==> src/rtl/reorder_buffer.sv <==
// In-order retirement buffer: allocates at tail on issue, collects CDB results,
// retires the head in program order and flushes everything on a branch mispredict.
module reorder_buffer #(
    parameter int         ROB_SIZE  = 16,
    parameter int         TAG_W     = 4,
    parameter logic [2:0] OPT_BTYPE = 3'd1,
    parameter logic [2:0] OPT_JAL   = 3'd2,
    parameter logic [2:0] OPT_JALR  = 3'd3
) (
    input  logic             clk_in,
    input  logic             rst_in,
    input  logic             rdy_in,
    input  logic             issue_valid,
    input  logic [5:0]       issue_op,
    input  logic [2:0]       issue_op_type,
    input  logic [31:0]      issue_pc,
    input  logic             issue_pred_taken,
    input  logic [4:0]       issue_rd,
    output logic [TAG_W-1:0] issue_tag,
    output logic             rob_full,
    input  logic             wb_valid,
    input  logic [TAG_W-1:0] wb_tag,
    input  logic [31:0]      wb_value,
    input  logic [31:0]      wb_target,
    output logic             rob_commit,
    output logic [31:0]      rob_pc_commit,
    output logic [5:0]       rob_op_commit,
    output logic [2:0]       rob_op_type,
    output logic [31:0]      rob_result,
    output logic [31:0]      rob_pc_result,
    output logic [4:0]       commit_rd,
    output logic [31:0]      commit_value,
    output logic             roll_back,
    output logic [31:0]      roll_back_pc
);

    localparam logic [TAG_W:0] FULL_COUNT = (TAG_W+1)'(ROB_SIZE);

    logic [ROB_SIZE-1:0] r_busy;
    logic [ROB_SIZE-1:0] r_ready;
    logic [5:0]          r_op         [ROB_SIZE];
    logic [2:0]          r_op_type    [ROB_SIZE];
    logic [31:0]         r_pc         [ROB_SIZE];
    logic                r_pred_taken [ROB_SIZE];
    logic [4:0]          r_rd         [ROB_SIZE];
    logic [31:0]         r_value      [ROB_SIZE];
    logic [31:0]         r_target     [ROB_SIZE];

    logic [TAG_W-1:0] r_head;
    logic [TAG_W-1:0] r_tail;
    logic [TAG_W:0]   r_count;

    logic        r_commit;
    logic [31:0] r_pc_commit;
    logic [5:0]  r_op_commit;
    logic [2:0]  r_op_type_commit;
    logic [31:0] r_result;
    logic [31:0] r_pc_result;
    logic [4:0]  r_commit_rd;
    logic [31:0] r_commit_value;
    logic        r_roll_back;
    logic [31:0] r_roll_back_pc;

    logic        w_full;
    logic        w_issue;
    logic        w_wb;
    logic        w_commit;
    logic        w_is_b;
    logic        w_is_jump;
    logic        w_taken;
    logic        w_mispredict;
    logic [31:0] w_result;
    logic [31:0] w_pc_result;

    assign w_full   = (r_count == FULL_COUNT);
    assign w_issue  = issue_valid && !w_full;
    assign w_wb     = wb_valid && r_busy[wb_tag];
    assign w_commit = r_busy[r_head] && r_ready[r_head];

    assign w_is_b       = (r_op_type[r_head] == OPT_BTYPE);
    assign w_is_jump    = (r_op_type[r_head] == OPT_JAL) || (r_op_type[r_head] == OPT_JALR);
    assign w_taken      = r_value[r_head][0];
    assign w_mispredict = w_commit && w_is_b && (w_taken != r_pred_taken[r_head]);

    always_comb begin
        w_result    = r_value[r_head];
        w_pc_result = r_pc[r_head] + 32'd4;
        if (w_is_b) begin
            w_result = {31'b0, w_taken};
        end else if (r_op_type[r_head] == OPT_JALR) begin
            w_result = r_target[r_head];
        end
        if ((w_is_b && w_taken) || w_is_jump) begin
            w_pc_result = r_target[r_head];
        end
    end

    // Per-entry status bits; a flush wins over any same-edge issue or writeback.
    genvar gi;
    generate
        for (gi = 0; gi < ROB_SIZE; gi = gi + 1) begin : g_entry
            always_ff @(posedge clk_in or negedge rst_in) begin
                if (!rst_in) begin
                    r_busy[gi]  <= 1'b0;
                    r_ready[gi] <= 1'b0;
                end else if (rdy_in) begin
                    if (w_mispredict) begin
                        r_busy[gi]  <= 1'b0;
                        r_ready[gi] <= 1'b0;
                    end else if (w_issue && (r_tail == TAG_W'(gi))) begin
                        r_busy[gi]  <= 1'b1;
                        r_ready[gi] <= 1'b0;
                    end else begin
                        if (w_commit && (r_head == TAG_W'(gi))) begin
                            r_busy[gi] <= 1'b0;
                        end
                        if (w_wb && (wb_tag == TAG_W'(gi))) begin
                            r_ready[gi] <= 1'b1;
                        end
                    end
                end
            end
        end
    endgenerate

    always_ff @(posedge clk_in) begin
        if (rdy_in && !w_mispredict) begin
            if (w_issue) begin
                r_op[r_tail]         <= issue_op;
                r_op_type[r_tail]    <= issue_op_type;
                r_pc[r_tail]         <= issue_pc;
                r_pred_taken[r_tail] <= issue_pred_taken;
                r_rd[r_tail]         <= issue_rd;
            end
            if (w_wb) begin
                r_value[wb_tag]  <= wb_value;
                r_target[wb_tag] <= wb_target;
            end
        end
    end

    always_ff @(posedge clk_in or negedge rst_in) begin
        if (!rst_in) begin
            r_head           <= '0;
            r_tail           <= '0;
            r_count          <= '0;
            r_commit         <= 1'b0;
            r_pc_commit      <= '0;
            r_op_commit      <= '0;
            r_op_type_commit <= '0;
            r_result         <= '0;
            r_pc_result      <= '0;
            r_commit_rd      <= '0;
            r_commit_value   <= '0;
            r_roll_back      <= 1'b0;
            r_roll_back_pc   <= '0;
        end else if (rdy_in) begin
            r_commit    <= w_commit;
            r_roll_back <= w_mispredict;
            if (w_commit) begin
                r_pc_commit      <= r_pc[r_head];
                r_op_commit      <= r_op[r_head];
                r_op_type_commit <= r_op_type[r_head];
                r_result         <= w_result;
                r_pc_result      <= w_pc_result;
                r_commit_rd      <= r_rd[r_head];
                r_commit_value   <= r_value[r_head];
            end
            if (w_mispredict) begin
                r_roll_back_pc <= w_pc_result;
                r_head         <= '0;
                r_tail         <= '0;
                r_count        <= '0;
            end else begin
                if (w_commit) begin
                    r_head <= r_head + 1'b1;
                end
                if (w_issue) begin
                    r_tail <= r_tail + 1'b1;
                end
                case ({w_issue, w_commit})
                    2'b10:   r_count <= r_count + 1'b1;
                    2'b01:   r_count <= r_count - 1'b1;
                    default: r_count <= r_count;
                endcase
            end
        end else begin
            r_commit    <= 1'b0;
            r_roll_back <= 1'b0;
        end
    end

    assign issue_tag     = r_tail;
    assign rob_full      = w_full;
    assign rob_commit    = r_commit;
    assign rob_pc_commit = r_pc_commit;
    assign rob_op_commit = r_op_commit;
    assign rob_op_type   = r_op_type_commit;
    assign rob_result    = r_result;
    assign rob_pc_result = r_pc_result;
    assign commit_rd     = r_commit_rd;
    assign commit_value  = r_commit_value;
    assign roll_back     = r_roll_back;
    assign roll_back_pc  = r_roll_back_pc;

endmodule
==> config.mk <==
export PLATFORM = ihp-sg13g2
export DESIGN_NAME = reorder_buffer
export DESIGN_NICKNAME = d
export VERILOG_FILES = /design/src/rtl/reorder_buffer.sv
export SDC_FILE = /design/constraint.sdc
export NUM_CORES = 2
export LEC_CHECK = 0
export BUFFER_PORTS_ARGS = -buffer_cell sg13g2_buf_2
export CAP_MARGIN = 20
export CORE_ASPECT_RATIO = 0.5
export CORE_UTILIZATION = 43
export DETAILED_ROUTE_END_ITERATION = 8
export GPL_ROUTABILITY_DRIVEN = 0
export GPL_TIMING_DRIVEN = 0
export PLACE_DENSITY = 0.71
export SYNTH_ARGS = -nofsm -noshare
export SYNTH_HDL_FRONTEND = slang
export SYNTH_SLANG_ARGS = --single-unit
==> constraint.sdc <==
create_clock -name clk_in -period 2.5 [get_ports clk_in]
set_input_delay 0.25 -clock clk_in [delete_from_list [all_inputs] [get_ports clk_in]]
set_output_delay 0.25 -clock clk_in [all_outputs]
set_load 0.03 [all_outputs]
==> flow_metrics.py <==
metrics = {
    "outcome": {
        "status": "finished, violations left",
        "violations": "setup timing",
    },
    "sta": {
        "hold_ws_ps": 141.0,
        "fin_worst_skew_ps": 14.74,
        "drv_slew": 0,
        "postLayoutSetupSlackWorst_ps": -363.7,
        "worst_pin_slew_ps": 678.2,
        "max_slew_margin_pct": 72.95,
        "hold_viol": 0,
        "drv_fanout": 0,
        "finalCritPeriodShare_pct": 114.5,
        "setup_viol_count_final": 1246,
        "rsz0062_at_grt": "yes",
        "fin_crit_ps": 2864,
        "fmax_mhz": 349.2,
    },
    "hold_path": {
        "min_path_cells": 2,
        "holdCritPathClass": "primary input to register",
    },
    "clock_tree": {
        "max-clock-path-buffers": 4,
        "cts-root-buf": "buf_16",
        "h-tree-depth": 6,
        "numCtsBuffers": 323,
        "clk_pin_slew_ps": 20,
        "cts_tree": "built",
        "clock_latency_ps": 430,
        "cts.sinks": 1997,
    },
    "routing": {
        "drt-pass1-iter-count": 6,
        "drt-vias-per-instance": 6.558,
        "antenna_left": 0,
        "drt_drc_violations_left": 0,
        "wl_um": 421600,
        "via_count": 60060,
        "avgRoutedWirePerCell_um": 46.04,
        "drt_iter0_drc": 4314,
    },
    "setup_path": {
        "start_kind": "register",
        "critPathMaxFanout": 8,
        "r2r_cells": 18,
        "reg2reg_setup_slack_ps": -360,
        "cp_slowest_cell": "nand2b_1",
        "crit_path_end_kind": "register",
        "r2r_start": "r_head[0]",
        "crit_path_start": "r_head[0]",
        "timing.rr.end": "r_value[4][10]",
        "endpoint": "r_value[4][10]",
        "path_class": "register to register",
        "worstPathRequired_ps": 2800,
        "slowest_delay_ps": 300,
        "arrival_ps": 3170,
        "critical_path.cell_chain": "buf_16, buf_16, buf_1, buf_8, mux4_1, mux4_1, buf_8, xnor2_1, nor4_2, buf_8, buf_16, nand2b_1, buf_2, buf_1, nor2_2, buf_2, buf_2, mux2_1",
    },
    "yosys": {
        "synth.top_cell.area_share_pct": 58.11,
        "synth_area_per_cell_um2": 28.62,
        "yosys-top-cells-area": "dfrbpq_1, mux2_1, mux4_1, buf_8, buf_1",
        "yosys.area.top_type": "dfrbpq_1",
        "seq_area_frac_synth_pct": 58.11,
        "synth-seq-cells": 1997,
        "netlist_instances": 5882,
        "yosysWarningCount": 1,
        "ys_types": 35,
        "synth_ff_type": "dfrbpq_1",
        "syn_area_mm2": 0.1684,
    },
    "floorplanning": {
        "fp-row-count": 116,
        "core_mm2": 0.3879,
        "fp.dieArea_mm2": 0.4392,
        "n_tap_cell": 0,
        "start_util_pct": 43.40,
        "die_h_um": 477.5,
        "ioPinCount": 301,
        "die_width_um": 919.9,
    },
    "run": {
        "max_cap_viol_count": 0,
    },
    "global_routing": {
        "grt_pass1_wl_um": 573800,
        "grt_start_max_net_pins": 9,
        "grt_pass1_vias": 61500,
        "antenna_found_initial": 12,
        "grt-ovfl-total": 0,
        "grt_usage_pct": 11.75,
    },
    "cells_and_area": {
        "final_common_cell": "dfrbpq_1",
        "fin_nets": 9272,
        "stdcell_count": 9158,
        "final_cell_mix": "dfrbpq_1, mux2_1, tiehi",
        "drive_gt1_share_pct": 16.88,
        "syn_to_final_growth_pct": 30.28,
        "fill_cells": 17930,
    },
    "pwr": {
        "p_per_area_mw_per_mm2": 549.6,
        "p_leak_nw": 12710,
        "peakVddDrop_mv": 14.89,
    },
    "place": {
        "place_inst": 8375,
        "dp_hpwl_um": 314300,
        "dpl_worst_slack_ps": -4290,
        "io_buffers": 184,
    },
}
-- worst min-delay path by stage --
stage                            startpoint                 to  slack (ps)
after floorplan                  r_ready[0]         r_ready[0]         270
after global placement    rob_pc_commit[30]  rob_pc_commit[30]         270
after detailed placement     rob_result[31]     rob_result[31]         280
after CTS                       issue_rd[4]         r_rd[5][4]           1
after global routing          wb_target[20]   r_target[15][20]          10
final                           issue_rd[4]         r_rd[1][4]         140
-- metrics by stage --
step           area [um^2]  setup TNS, ps  power [mW]  utilization (%)
3_5_place_dp        186800       -3816450       85.30            48.15
6_report            219300        -154650       120.6            56.55
3_3_place_gp        182900        -555700       83.74            47.16
4_1_cts             213900        -265230       118.4            55.13
2_1_floorplan       181200              0       76.85                -
5_1_grt             219300        -305410       123.5            56.55
-- flip-flops by register name, summed over array words and instances (netlist names), 3 cells and up --
register / count
commit_rd: 5
commit_value: 32
issue_tag: 4
r_busy: 16
r_count: 5
r_head: 4
r_op: 96
r_op_type: 48
r_pc: 512
r_pred_taken: 16
r_rd: 80
r_ready: 16
r_target: 512
r_value: 512
rob_op_commit: 6
rob_op_type: 3
rob_pc_commit: 32
rob_pc_result: 32
rob_result: 32
roll_back_pc: 32
-- kinds of logic after synthesis --
logic type	share of synthesized area (%)
simple gates	2.322
buf+inv	5.123
flops	58.11
xor+xnor	0.1379
other cells	0.004311
mux	32.60
compound gates	1.705
-- synth_stat cells (20+ instances only) --
cell type	count
dfrbpq_1	1997
mux2_1	1872
mux4_1	549
buf_1	300
buf_2	159
nand2_1	146
o21ai_1	124
buf_8	120
buf_4	101
a22oi_1	91
nor2_1	86
a21oi_1	41
and2_1	36
nor3_1	32
nand3_1	29
nor4_1	23
nand4_1	22
nand2b_1	20
-- worst max-delay path: cells and delay by family (launching register included) --
family | cells | cell delay (ps)
buffers and inverters | 11 | 1270
muxes | 3 | 640
and+or+nand+nor | 3 | 480
DFF | 1 | 220
xor gates and xnor gates | 1 | 130
-- final cells by class --
cell class	instances	area (um^2)	area share [%]
tie cells	1776	12890	5.877
plain buffers	674	11180	5.096
inverters	21	134.3	0.06121
diodes	1	5.443	0.002482
flip-flops and latches	1997	97830	44.60
multi-input cells	3170	62270	28.39
clock buffers	330	14950	6.815
repair buffers	1189	20090	9.157
-- power breakdown --
part	internal, mW	switching [mW]	total (mW)
Clock	19.2	10.1	29.3
Combinational	19.1	12.8	31.9
Sequential	56.0	3.34	59.4
-- metal layers --
layer | wire length, um | vias up | track usage [%]
Metal1 | - | 28770 | -
Metal4 | 22400 | 52 | 0.8922
Metal3 | 181000 | 2054 | 18.69
Metal5 | 2565 | - | 0.2461
Metal2 | 215600 | 29190 | 27.97
-- timing repair --
action	4_1_cts	5_1_grt
endpoints found under the setup margin	1997	1795
pin swaps	54	99
endpoints found under the hold margin	583	0
hold buffers	104	0
setup buffers	305	173
gates resized for setup	1076	464
Power figures use the tool's default switching activity.
